## config.mk

```make
export PLATFORM = asap7
export DESIGN_NAME = serial_subtractor_flat
export DESIGN_NICKNAME = d
export VERILOG_FILES = /design/src/rtl/serial_subtractor_if.sv /design/src/rtl/serial_subtractor.sv /design/src/flat_wrapper.sv
export SDC_FILE = /design/constraint.sdc
export NUM_CORES = 1
export LEC_CHECK = 0
export BUFFER_PORTS_ARGS = -buffer_cell BUFx4_ASAP7_75t_R
export CORE_MARGIN = 3
export CORE_UTILIZATION = 52
export CORNER = TC
export CTS_BUF_LIST = BUFx4_ASAP7_75t_R BUFx8_ASAP7_75t_R BUFx16f_ASAP7_75t_R
export DETAILED_ROUTE_END_ITERATION = 12
export MAX_ROUTING_LAYER = M5
export PLACE_DENSITY = 0.78
export SYNTH_ARGS = -nofsm -noshare
export SYNTH_HDL_FRONTEND = slang
export SYNTH_SLANG_ARGS = --single-unit
```

## constraint.sdc

```tcl
# times in ps, capacitances in fF
create_clock -name clk -period 220 [get_ports clk]
set_clock_uncertainty 15 [all_clocks]
set_input_delay 66 -clock clk [delete_from_list [all_inputs] [get_ports clk]]
set_output_delay 66 -clock clk [all_outputs]
set_load 1 [all_outputs]
```

## src/rtl/serial_subtractor_if.sv

```systemverilog
// Operand/result bundle for the bit-serial subtractor.
interface serial_subtractor_if #(
   parameter int WIDTH = 8
);
   logic             start;
   logic [WIDTH-1:0] a;
   logic [WIDTH-1:0] b;
   logic [WIDTH-1:0] diff;
   logic             borrow_out;
   logic             busy;
   logic             done;

   modport master (
      output start, a, b,
      input  diff, borrow_out, busy, done
   );

   modport slave (
      input  start, a, b,
      output diff, borrow_out, busy, done
   );
endinterface

```

## src/rtl/serial_subtractor.sv

```systemverilog
// Bit-serial unsigned subtractor: one bit per clock, LSB first.
// Result and final borrow are registered and only update on entry to DONE.
//
// state | meaning
// IDLE  | waiting for start; operands captured when start is seen
// SHIFT | processing one bit per cycle, WIDTH cycles total
// DONE  | result valid and freshly loaded; one-cycle done pulse
module serial_subtractor #(
   parameter int WIDTH = 8
) (
   input  logic               clk,
   input  logic               rst,
   serial_subtractor_if.slave bus
);
   localparam int CW = $clog2(WIDTH + 1);

   typedef enum logic [1:0] {
      IDLE  = 2'd0,
      SHIFT = 2'd1,
      DONE  = 2'd2
   } state_t;

   state_t           state;
   state_t           state_nxt;
   logic [WIDTH-1:0] a_sr;
   logic [WIDTH-1:0] b_sr;
   logic [WIDTH-1:0] part;
   logic [WIDTH-1:0] diff_q;
   logic             bor;
   logic             borrow_q;
   logic [CW-1:0]    cnt;
   logic             d_bit;
   logic             bor_nxt;
   logic             last_bit;

   // Full-subtractor cell on the current LSBs.
   assign d_bit    = a_sr[0] ^ b_sr[0] ^ bor;
   assign bor_nxt  = (~a_sr[0] & b_sr[0]) | (~(a_sr[0] ^ b_sr[0]) & bor);
   assign last_bit = (cnt == CW'(WIDTH - 1));

   assign bus.diff       = diff_q;
   assign bus.borrow_out = borrow_q;
   assign bus.busy       = (state == SHIFT);
   assign bus.done       = (state == DONE);

   // State register.
   always_ff @(posedge clk or posedge rst) begin
      if (rst) begin
         state <= IDLE;
      end else begin
         state <= state_nxt;
      end
   end

   // Next-state decode; start is only looked at in IDLE.
   always_comb begin
      state_nxt = state;
      case (state)
         IDLE:    if (bus.start) state_nxt = SHIFT;
         SHIFT:   if (last_bit)  state_nxt = DONE;
         DONE:    state_nxt = IDLE;
         default: state_nxt = IDLE;
      endcase
   end

   // Operand capture, bit-serial datapath and result registers.
   always_ff @(posedge clk or posedge rst) begin
      if (rst) begin
         a_sr     <= '0;
         b_sr     <= '0;
         part     <= '0;
         bor      <= 1'b0;
         cnt      <= '0;
         diff_q   <= '0;
         borrow_q <= 1'b0;
      end else begin
         case (state)
            IDLE: begin
               if (bus.start) begin
                  a_sr <= bus.a;
                  b_sr <= bus.b;
                  part <= '0;
                  bor  <= 1'b0;
                  cnt  <= '0;
               end
            end
            SHIFT: begin
               a_sr <= a_sr >> 1;
               b_sr <= b_sr >> 1;
               part <= {d_bit, part[WIDTH-1:1]};
               bor  <= bor_nxt;
               cnt  <= cnt + CW'(1);
               // The last bit goes straight into diff so DONE sees the full result.
               if (last_bit) begin
                  diff_q   <= {d_bit, part[WIDTH-1:1]};
                  borrow_q <= bor_nxt;
               end
            end
            default: begin
            end
         endcase
      end
   end
endmodule

```

## src/flat_wrapper.sv

```systemverilog
// flat-port wrapper written by rule: the top's interface ports become plain ports
module serial_subtractor_flat 
#(
   parameter int WIDTH = 8
)
  (clk, rst, bus_start, bus_a, bus_b, bus_diff, bus_borrow_out, bus_busy, bus_done);
  serial_subtractor_if #(.WIDTH(WIDTH)) bus_i ();
  input  logic clk;
  input  logic rst;
  input wire logic [$bits(bus_i.start)-1:0] bus_start;
  input wire logic [$bits(bus_i.a)-1:0] bus_a;
  input wire logic [$bits(bus_i.b)-1:0] bus_b;
  output wire logic [$bits(bus_i.diff)-1:0] bus_diff;
  output wire logic [$bits(bus_i.borrow_out)-1:0] bus_borrow_out;
  output wire logic [$bits(bus_i.busy)-1:0] bus_busy;
  output wire logic [$bits(bus_i.done)-1:0] bus_done;
  assign bus_i.start = bus_start;
  assign bus_i.a = bus_a;
  assign bus_i.b = bus_b;
  assign bus_diff = bus_i.diff;
  assign bus_borrow_out = bus_i.borrow_out;
  assign bus_busy = bus_i.busy;
  assign bus_done = bus_i.done;
  serial_subtractor #(.WIDTH(WIDTH)) u_core (.clk(clk), .rst(rst), .bus(bus_i));
endmodule
```

Word level (Yosys, flattened, before mapping)
Index checks and enable logic that the tools add are counted.
{"block": "totals", "reg_bits": 40, "input_bits": 19, "out_inout_bits": 11, "wordCells": 39}
{"block": "classes", "add_sub_neg": 1, "n_eq_ne": 5, "muxes": 13, "n_bitwise": 7, "reduce_logical": 5}
{"op": "8-bit one-hot mux with 2 select lines", "count": 3}
{"op": "8-bit 2-to-1 mux", "count": 3}
{"op": "4-bit one-hot mux with 2 select lines", "count": 1}
{"op": "2-bit AND reduction", "count": 3}
{"op": "4-bit by 1-bit adder with 4-bit output, second input constant", "count": 1}
{"op": "4-bit by 3-bit equality test with 1-bit output, second input constant", "count": 1}
{"op": "2-bit 2-to-1 mux", "count": 2}
{"op": "4-bit 2-to-1 mux", "count": 1}
{"op": "2-bit one-hot mux with 2 select lines", "count": 1}
{"op": "1-bit bitwise AND", "count": 2}
{"op": "2-bit by 1-bit equality test with 1-bit output, second input constant", "count": 1}
{"op": "2-bit equality test, second input constant", "count": 1}
{"op": "2-bit logical NOT", "count": 1}
{"op": "2-bit by 1-bit != test with 1-bit output, second input constant", "count": 1}
{"op": "2-bit != test, second input constant", "count": 1}
{"op": "1-bit inverter", "count": 2}
{"op": "1-bit one-hot mux with 2 select lines", "count": 1}
{"op": "2-bit nonzero test", "count": 1}
{"op": "1-bit XOR", "count": 2}
{"op": "1-bit 2-to-1 mux", "count": 1}
{"op": "1-bit bitwise OR", "count": 1}

Logic depth before layout (Yosys ltp)
Gate-level depths: netlist (run 1).
{"block": "depth", "word_depth": 5, "mapped_depth": 6}

Worst setup path before layout (run 1)
OpenSTA, ideal clock, no wires.
{"block": "synth_timing", "path_type": "reg2reg", "startpoint": "reg u_core.state[0]", "endpoint": "reg u_core.a_sr[1]", "setup_ps": 25.9, "arrival_time_ps": 202.8, "required_ps": 179.1, "slack_ps": -23.7, "path_stages_with_launch": 6, "n_path_buf": 1, "period_less_slack_ps": 243.7, "cell_sequence": "DFFASRHQNx1 INVx3 OA21x2 BUFx2 OA211x2 AOI21x1"}
{"block": "synth_via", "elab_chain_cells": 3}
{"element": "from (decl)", "line": "serial_subtractor.sv:23", "rtl": "state_t state;"}
{"element": "from (signal assigned)", "line": "serial_subtractor.sv:51", "rtl": "state <= state_nxt;"}
{"element": "2-bit by 1-bit equality test with 1-bit output / 2-bit logical NOT (equally long branches)", "line": "serial_subtractor.sv:77", "rtl": "case (state)"}
{"element": "2-bit nonzero test (no source line) / 2-bit != test (equally long branches)"}
{"element": "2-bit AND reduction (no source line)"}
{"element": "to (signal assigned)", "line": "serial_subtractor.sv:80", "rtl": "a_sr <= bus.a;"}
{"element": "to (signal assigned)", "line": "serial_subtractor.sv:88", "rtl": "a_sr <= a_sr >> 1;"}
{"element": "to (decl)", "line": "serial_subtractor.sv:25", "rtl": "logic [WIDTH-1:0] a_sr;"}
Parallel ways exist; a longest one is shown, timed or not.
A chain may end at the register's enable or synchronous reset.

Worst setup path after layout (run 1)
{"block": "layout_timing", "startpoint": "reg u_core.state[0]", "endpoint": "out bus_done"}
{"block": "layout_via", "elab_chain_cells": 1}
{"element": "2-bit equality test", "line": "serial_subtractor.sv:44", "rtl": "assign bus.done = (state == DONE);"}
{"element": "to (decl)", "line": "flat_wrapper.sv:16", "rtl": "output wire logic [$bits(bus_i.done)-1:0] bus_done;"}
No other way between the ends.

==> run_results.csv, run 1 <==
group,metric,value,unit
status,status,"finished, violations left",
status,failed_checks,"setup timing",
sta,fin_hold_ws,21.3,ps
sta,layout_min_cycle_time,277,ps
synthesis,syn_avg_cell_area,0.154,um^2
sta,max_freq,3.62,GHz
route,drt-total-wl,614,um
sta,slew_headroom,76.7,%
synthesis,synth_fa_ha_area_share,0.728,%
route,final_antenna_net_count,0,
clocking,postCtsHoldBufs,0,
worst_setup_path,critPathCaptureType,"primary output",
floorplan,die_h,13.3,um
synthesis,ys_types,28,
synthesis,yosysMostFrequentCell,"DFFASRHQNx1",
synthesis,synth_top_area_share,52.8,%
clocking,cts.sink_count,39,
sta,fin_crit_sh,126,%
worst_setup_path,crit_required,139,ps
synthesis,async_reset_ff_share,100,%
synthesis,ys_ff_latch,39,
synthesis,yosys_warnings,1,
worst_setup_path,startpoint_type,"flop",
synthesis,synth_top_area_cell,"DFFASRHQNx1",
global_route,grt.total_usage,5.32,%
synthesis,syn-cell-area,28.0,um^2
final_layout,nets,314,
power_and_ir_drop,p_leak,29.8,nW
clocking,clkSlewWorstSetupHoldPaths,24,ps
sta,tightest_slew,74.5,ps
sta,finalHoldViolations,0,
synthesis,synth_comb_area_leader,"compound AO/OA/AOI/OAI gates",
floorplan,io_pins,30,
run,drv_cap,0,
final_layout,syn2layout_area_growth,39.2,%
power_and_ir_drop,powerDensity,32500,nW/um^2
floorplan,row_count,26,
synthesis,ys.flop_type,"DFFASRHQNx1",
worst_setup_path,worstSetupPathType,"flop to primary output",
route,wl_per_cell,1.77,um
placement,numPortBuffers,29,
placement,gp_congestion,0.527,
min_path,min_path_type,"input pin to async pin",
sta,finalMaxSlewViolations,0,
sta,rsz0062_at_grt,"true",
synthesis,yosysSeqAreaShare,52.8,%
route,first_pass_iters,3,
clocking,cts_tree,"built",
worst_setup_path,worstPathMaxFanout,3,
clocking,cts_buffers,5,
sta,setup_tns,-1224,ps
sta,setup_viol,45,
final_layout,fillCellCount,236,
clocking,clockBufferDepth,2,
synthesis,synthTopCellsByArea,"DFFASRHQNx1, AOI21x1, OA211x2",
worst_setup_path,max_stage_delay,75,ps
floorplan,start_util,54.8,%
synthesis,yosys-top-cells-count,"DFFASRHQNx1, INVx1, OR3x1",
floorplan,core_area,51.2,um^2
worst_setup_path,crit_path_top_delay_cell,"DFFASRHQNx1",
synthesis,synth-simple-area-share,11.5,%
synthesis,synth_xor_area_share,0,%
floorplan,die_area,178,um^2
global_route,grt_pass1_vias,1931,
placement,dp_slack,-14.5,ps
global_route,grt_max_degree,40,
final_layout,n_antenna_cell,0,
power_and_ir_drop,ir_drop,0.00794,V
route,drtIter0Drc,77,
placement,hpwlAfterDp,396,um
sta,setup_slack,-56.5,ps
global_route,grt_pass1_wl,958,um
route,vias_per_cell,5.97,
global_route,grt_overflow,0,
final_layout,drive_gt1_share,41.7,%
route,num_vias,2073,
clocking,clk_latency,57,ps
synthesis,synth_compound_area_share,24.3,%
worst_setup_path,cp_cell_sequence,"BUFx3 > AND2x4 > BUFx6f",
clocking,htreeDepth,2,
route,drcViolationCount,0,
worst_setup_path,arrival,196,ps
clocking,cts-root-buf,"BUFx4",
synthesis,syn_inst,182,
floorplan,die_x,13.3,um
## layer usage
metal / vias up / wire length (um) / track usage (%)
M4: 14 / 80 / 2.53
M2: 1135 / 204 / 8.51
M7: - / 0 / -
M6: 0 / 0 / -
M3: 136 / 306 / 7.59
M1: 788 / - / -
M5: 0 / 23 / 1.42
## where the power goes
group,leakage (nW),switching [mW],internal (mW),total (mW)
Clock,0.853,0.0756,0.0472,0.123
Combinational,22.2,0.304,0.418,0.721
Sequential,6.71,0.0738,0.349,0.423
## state kept, by name, indices dropped and copies added, names as in the netlist
| name | flops |
|---|---|
| u_core.cnt | 4 |
| u_core.bus.borrow_out | 1 |
| u_core.state | 2 |
| u_core.bus.diff | 8 |
| u_core.b_sr | 8 |
| u_core.bor | 1 |
| u_core.a_sr | 8 |
| u_core.part | 7 |
## logic make-up (layout without fill, tap and decap cells)
kind of cell	after synthesis	count (layout)
AO/OA/AOI/OAI	60	61
adder cells (fa/ha/maj)	1	1
buffers and inverters	45	119
flip-flops	39	39
other	1	39
AND/OR/NAND/NOR	36	36
## worst max-delay path: cells and delay by family, from the launching register on
family,cells,cell delay [ps]
buf+inv,2,45
flops,1,75
simple gates,1,19
## timing repair
item,CTS,global route
setup buffers,15,10
resized for setup,33,8
cloned,3,2
pin swaps,10,6
setup endpoints to repair,43,50
endpoints found under the hold margin,0,0
## worst paths after layout
kind | from | to | slack [ps] | cells after the start
max reg2reg | u_core.state[0]$_DFFE_PP0P_ | u_core.bus.diff[2]$_DFFE_PP0P_ | -52 | 6
max in group asynchronous | rst | u_core.cnt[1]$_DFFE_PP0P_ | 137 | 3
max | u_core.state[0]$_DFFE_PP0P_ | bus_done | -57 | 3
min reg2reg | u_core.b_sr[5]$_DFFE_PP0P_ | u_core.b_sr[5]$_DFFE_PP0P_ | 42 | 1
min in group clk | bus_b[5] | u_core.b_sr[5]$_DFFE_PP0P_ | 38 | 4
min | rst | u_core.a_sr[4]$_DFFE_PP0P_ | 21 | 3
## cells in the final DEF (no fill, tap or decap), types with 8 or more instances in the layout
master        n
BUFx3        29
NAND2x1       9
OA211x2      14
AOI21x1      14
DFFASRHQNx1  39
BUFx6f       17
INVx1        31
OA21x2       15
BUFx4        23
TIEHIx1      39
BUFx4f        8
OR3x1        16
## final cells by class
cell class	count	area (um^2)	area share, %
flip-flops and latches	39	14.8	37.9
repair buffers	72	7.79	20.0
clock buffers	5	0.510	1.31
inverters	36	1.85	4.75
repair inverters	3	0.233	0.598
clock inverters	3	0.233	0.598
multi-input cells	98	10.4	26.6
tie cells	39	1.71	4.37
well taps	52	1.52	3.89
## stage by stage
step,std cells,total power [mW],util [%],cell area [um^2]
final,347,1.27,76.2,39.0
after global routing,347,1.31,76.2,39.0
after CTS,336,1.22,74.1,37.9
after detailed placement,310,1.00,68.0,34.8
after global placement,310,0.994,68.0,34.8
after floorplan,220,0.878,-,29.8
(Power assumes the default switching activity.)
==> run 2, diff against run 1 <==
- CTS_BUF_LIST: BUFx4_ASAP7_75t_R BUFx8_ASAP7_75t_R BUFx16f_ASAP7_75t_R -> BUFx16f_ASAP7_75t_R
==> run 2 against run 1 <==
  * Largest cell class unchanged
  * Combinational power fell by 3.6%
  * Core utilization rose by 0.66 points
  * Die area did not move
  * Cell count fell by 2.6%
  * Highest routed layer unchanged
  * Critical endpoint unchanged
  * The run still ends with setup timing unresolved
==> run_results.csv, run 2 (synthesis gave the netlist of run 1 again) <==
group,metric,value,unit
sta,tightest_slew,86.3,ps
final_layout,fin_util,76.9,%
route,final_antenna_net_count,0,
route,wl_per_cell,1.80,um
global_route,grt_overflow,0,
final_layout,syn2layout_area_growth,40.4,%
placement,dp_slack,-14.5,ps
floorplan,die_area,178,um^2
final_layout,nets,305,
clocking,cts_tree,"built",
sta,setup_slack,-36.4,ps
floorplan,io_pins,30,
power_and_ir_drop,powerDensity,34900,nW/um^2
sta,finalMaxSlewViolations,0,
route,drtIter0Drc,71,
global_route,grt_max_degree,40,
final_layout,fillCellCount,227,
clocking,clockBufferDepth,2,
clocking,cts-root-buf,"BUFx16f",
global_route,grt_pass1_vias,1859,
clocking,cts.sink_count,39,
sta,rsz0062_at_grt,"true",
clocking,cts_buffers,5,
run,drv_cap,0,
sta,slew_headroom,73.0,%
power_and_ir_drop,p_leak,30.8,nW
worst_setup_path,worstSetupPathType,"flop to primary output",
final_layout,n_antenna_cell,0,
placement,hpwlAfterDp,396,um
route,vias_per_cell,6.02,
worst_setup_path,critPathCaptureType,"primary output",
route,num_vias,2036,
worst_setup_path,startpoint_type,"flop",
floorplan,core_area,51.2,um^2
worst_setup_path,crit_required,139,ps
sta,max_freq,3.90,GHz
sta,setup_viol,38,
clocking,htreeDepth,2,
worst_setup_path,arrival,175,ps
global_route,grt_pass1_wl,962,um
sta,finalHoldViolations,0,
worst_setup_path,cp_cell_sequence,"BUFx3 > AND2x4 > BUFx6f",
floorplan,die_h,13.3,um
final_layout,drive_gt1_share,39.5,%
clocking,clkSlewWorstSetupHoldPaths,11,ps
global_route,grt.total_usage,5.41,%
sta,layout_min_cycle_time,256,ps
floorplan,row_count,26,
route,first_pass_iters,4,
sta,fin_crit_sh,117,%
floorplan,start_util,54.8,%
floorplan,die_x,13.3,um
power_and_ir_drop,ir_drop,0.0106,V
min_path,min_path_type,"input pin to async pin",
final_layout,final_cell_mix,"DFFASRHQNx1, TIEHIx1, INVx1",
route,drt-total-wl,609,um
worst_setup_path,worstPathMaxFanout,3,
status,status,"finished, violations left",
placement,gp_congestion,0.527,
worst_setup_path,max_stage_delay,71,ps
status,failed_checks,"setup timing",
route,drcViolationCount,0,
worst_setup_path,r2r_slack,-36,ps
placement,numPortBuffers,29,
clocking,postCtsHoldBufs,0,
clocking,clk_latency,40,ps
worst_setup_path,crit_path_top_delay_cell,"DFFASRHQNx1",
-- run 2: area by class of cell --
type / count / area (um^2) / share of cell area, %
tap: 52 / 1.52 / 3.85
clock inverter: 3 / 0.233 / 0.593
multi-input combinational: 98 / 10.4 / 26.4
timing repair inverter: 2 / 0.146 / 0.371
inverter: 36 / 1.84 / 4.67
timing repair buffer: 64 / 7.13 / 18.1
clock buffer: 5 / 1.60 / 4.08
sequential: 39 / 14.8 / 37.6
tie: 39 / 1.71 / 4.33
-- run 2: power by group --
part / internal, mW / switching, mW
clock network: 0.163 / 0.0915
registers: 0.352 / 0.0729
logic: 0.398 / 0.297
-- run 2: through the flow --
step / instances / cell area, um^2 / power [mW] / hold WS, ps / TNS (ps)
5_1_grt: 338 / 39.4 / 1.42 / 44.4 / -971
4_1_cts: 327 / 38.4 / 1.34 / 42.7 / -688
6_report: 338 / 39.4 / 1.37 / 40.3 / -730
2_1_floorplan: 220 / 29.8 / 0.878 / 40.1 / -395
3_3_place_gp: 310 / 34.8 / 0.994 / 41.9 / -269
3_5_place_dp: 310 / 34.8 / 1.00 / 42.1 / -326
-- run 2: metal layers --
| layer | wire length [um] | part of all wire, % | global-route usage (%) | up-vias |
|---|---|---|---|---|
| M3 | 289 | 47 | 7.76 | 134 |
| M7 | 0 | 0 | - | - |
| M5 | 26 | 4.3 | 1.42 | 0 |
| M2 | 214 | 35 | 8.78 | 1116 |
| M6 | 0 | 0 | - | 0 |
| M1 | - | - | - | 770 |
| M4 | 79 | 13 | 2.39 | 16 |
-- run 2: final timing paths --
check,start,endpoint,cells past startpoint
worst max-delay path,u_core.state[0]$_DFFE_PP0P_,bus_done,3
worst min-delay path,rst,u_core.a_sr[4]$_DFFE_PP0P_,3
worst max register to register,u_core.state[0]$_DFFE_PP0P_,u_core.bus.borrow_out$_DFFE_PP0P_,5
worst min register to register,u_core.b_sr[1]$_DFFE_PP0P_,u_core.b_sr[1]$_DFFE_PP0P_,1
max in group asynchronous,rst,u_core.part[2]$_DFFE_PP0P_,3
min in group clk,u_core.b_sr[1]$_DFFE_PP0P_,u_core.b_sr[1]$_DFFE_PP0P_,1
-- run 2: critical path: cells and delay by family, from the launching register on --
family	cells	cell delay, ps
AND/OR/NAND/NOR	1	19
buffers and inverters	2	46
flip-flops	1	71
-- run 2: repair_timing --
action,in CTS,in global routing
hold endpoints to repair,0,0
endpoints found under the setup margin,34,46
gates cloned,4,0
pin swaps,6,2
setup buffers,5,13
resized for setup,26,6
==> run 3, diff against run 2 <==
- CORE_ASPECT_RATIO: default -> 0.7
==> run 3 against run 2 <==
  * The run still ends with setup timing unresolved
  * Combinational power is 6.8% lower
  * Hold slack worse by 6.7 ps
  * Cell count shrank 5.0%
  * Routed wire length increased by 0.99%
  * Sequential share of layout area rose by 1.3 points
  * Worst setup slack improved by 0.59 ps
  * Cell area fell by 3.3%
  * Largest cell class unchanged
  * Largest power group unchanged
==> run_results.csv, run 3 (synthesis gave the netlist of run 1 again) <==
group,metric,value,unit
worst_setup_path,worstPathMaxFanout,9,
final_layout,fillCellCount,253,
sta,setup_viol,37,
placement,placed_area,34.8,um^2
floorplan,io_pins,30,
worst_setup_path,worstSetupPathDepth,7,
min_path,min_path_type,"input pin to async pin",
floorplan,die_area,179,um^2
global_route,grt_pass1_wl,979,um
sta,finalMaxSlewViolations,0,
clocking,clkSlewWorstSetupHoldPaths,10,ps
global_route,grt_max_degree,22,
final_layout,syn2layout_area_growth,35.7,%
worst_setup_path,worst_path_most_repeated_cell,"NAND2x1",
worst_setup_path,max_stage_delay,59,ps
power_and_ir_drop,powerDensity,34600,nW/um^2
power_and_ir_drop,p_int,0.871,mW
worst_setup_path,r2r-end,"u_core.bus.diff[4]$_DFFE_PP0P_",
worst_setup_path,critPathCaptureType,"flop",
floorplan,core_area,49.6,um^2
route,wl_m3,304,um
final_layout,drive_gt1_share,38.0,%
sta,finalHoldViolations,0,
floorplan,die_h,12.1,um
placement,numPortBuffers,29,
worst_setup_path,r2r_slack,-36,ps
route,wl_per_cell,1.92,um
worst_setup_path,crit_path_top_delay_cell,"DFFASRHQNx1",
clocking,cts-root-buf,"BUFx16f",
power_and_ir_drop,p_sw_share,33.7,%
route,final_antenna_net_count,0,
sta,max_freq,3.91,GHz
route,first_pass_iters,3,
worst_setup_path,worstSetupPathType,"flop to flop",
power_and_ir_drop,seqPwrFrac,32.5,%
power_and_ir_drop,combPwrFrac,49.2,%
placement,gp_congestion,0.584,
route,drtIter0Drc,58,
route,num_vias,2075,
sta,layout_min_cycle_time,256,ps
final_layout,instances_no_fill,321,
run,drv_cap,0,
global_route,grt.total_usage,5.48,%
status,failed_checks,"setup timing",
placement,hpwlAfterDp,436,um
power_and_ir_drop,ir_drop,0.0129,V
worst_setup_path,reg2regPathDepth,7,
sta,tightest_slew,69.2,ps
clocking,clockBufferDepth,2,
power_and_ir_drop,p_sw,0.444,mW
route,drcViolationCount,0,
worst_setup_path,crit_family,"buffers and inverters",
clocking,clk_latency,40,ps
floorplan,die_x,14.8,um
sta,slew_headroom,78.4,%
final_layout,n_antenna_cell,0,
sta,rsz0062_at_grt,"true",
route,vias_per_cell,6.46,
sta,fin_crit_sh,116,%
worst_setup_path,cp_cell_sequence,"BUFx6f > BUFx3 > NAND2x1 > OR3x2 > INVx4 > NAND2x1 > OA21x2",
worst_setup_path,startpoint_type,"flop",
clocking,htreeDepth,2,
floorplan,start_util,56.5,%
power_and_ir_drop,clkPwrFrac,18.3,%
route,wirelength_m2,217,um
worst_setup_path,arrival,262,ps
floorplan,row_count,21,
global_route,grt_pass1_vias,1903,
sta,setup_slack,-35.8,ps
clocking,cts_tree,"built",
status,status,"finished, violations left",
final_layout,finalInstanceArea,38.0,um^2
worst_setup_path,r2r_start,"u_core.state[1]$_DFFE_PP0P_",
sta,setup_tns,-928,ps
worst_setup_path,endpoint,"u_core.bus.diff[4]$_DFFE_PP0P_",
worst_setup_path,crit_required,226,ps
worst_setup_path,crit_start,"u_core.state[1]$_DFFE_PP0P_",
power_and_ir_drop,p_leak,29.1,nW
route,wl_m4,69,um
route,drt-total-wl,615,um
worst_setup_path,cp_num_buf_inv,3,
clocking,cts.sink_count,39,
global_route,grt_overflow,0,
final_layout,final_cell_mix,"DFFASRHQNx1, TIEHIx1, INVx1",
placement,dpl.cell_count,303,
final_layout,nets,299,
clocking,cts_buffers,5,
run 3: cell types whose count changed in the layout (fill, tap and decap cells not counted), sizes merged:
cell	change
INV	-2
BUF	-5
run 3: repair_timing:
action | CTS | global route
endpoints found under the setup margin | 32 | 42
hold buffers | 0 | 0
pin swaps | 2 | 19
cloned | 2 | 0
gates resized for setup | 17 | 5
setup buffers | 6 | 4
run 3: how the worst min path moves through the flow:
stage	cells after the start	slack, ps	endpoint
after floorplan	1	40	u_core.a_sr[1]$_DFFE_PP0P_
after detailed placement	1	43	u_core.a_sr[6]$_DFFE_PP0P_
after global routing	2	35	u_core.a_sr[3]$_DFFE_PP0P_
final	2	34	u_core.a_sr[1]$_DFFE_PP0P_
after global placement	1	42	u_core.a_sr[6]$_DFFE_PP0P_
after CTS	2	34	u_core.a_sr[2]$_DFFE_PP0P_
run 3: final cells by class:
class | count | area [um^2] | area share [%]
clock buffer | 5 | 1.60 | 4.22
tap | 42 | 1.22 | 3.22
timing repair inverter | 1 | 0.0875 | 0.230
inverter | 36 | 1.84 | 4.83
sequential | 39 | 14.8 | 38.9
tie | 39 | 1.71 | 4.48
multi-input combinational | 98 | 10.4 | 27.3
clock inverter | 2 | 0.117 | 0.307
timing repair buffer | 59 | 6.28 | 16.5
run 3: worst reg2reg max path, delay by kind of cell, from the launching register on:
family | cells | stage delay (ps)
AOI/OAI and AO/OA | 1 | 24
buffers and inverters | 3 | 76
DFF | 1 | 59
and+or+nand+nor | 3 | 64
run 3: metal layers:
layer,global-route usage (%),up-vias,part of all wire [%]
M7,-,-,0
M6,-,0,0
M5,1.22,0,3.9
M4,1.71,26,11
M3,7.86,136,49
M2,9.73,1156,35
M1,-,757,-
run 3: stage by stage:
step           total power [mW]  worst slack (ps)  util (%)  hold WS [ps]
6_report                   1.32             -35.8      76.7          33.6
3_3_place_gp               1.01             -10.7      70.2          42.4
4_1_cts                    1.29             -35.5      75.8          33.8
5_1_grt                    1.36             -41.1      76.7          34.5
3_5_place_dp               1.02             -15.0      70.2          42.8
2_1_floorplan             0.878             -20.1         -          40.1
run 3: power groups by stage:
stage          registers, mW  clock network (mW)  logic, mW
2_1_floorplan          0.422                   0      0.455
3_3_place_gp           0.426                   0      0.580
3_5_place_dp           0.428                   0      0.589
4_1_cts                0.425               0.241      0.627
5_1_grt                0.431               0.248      0.678
6_report               0.427               0.240      0.648
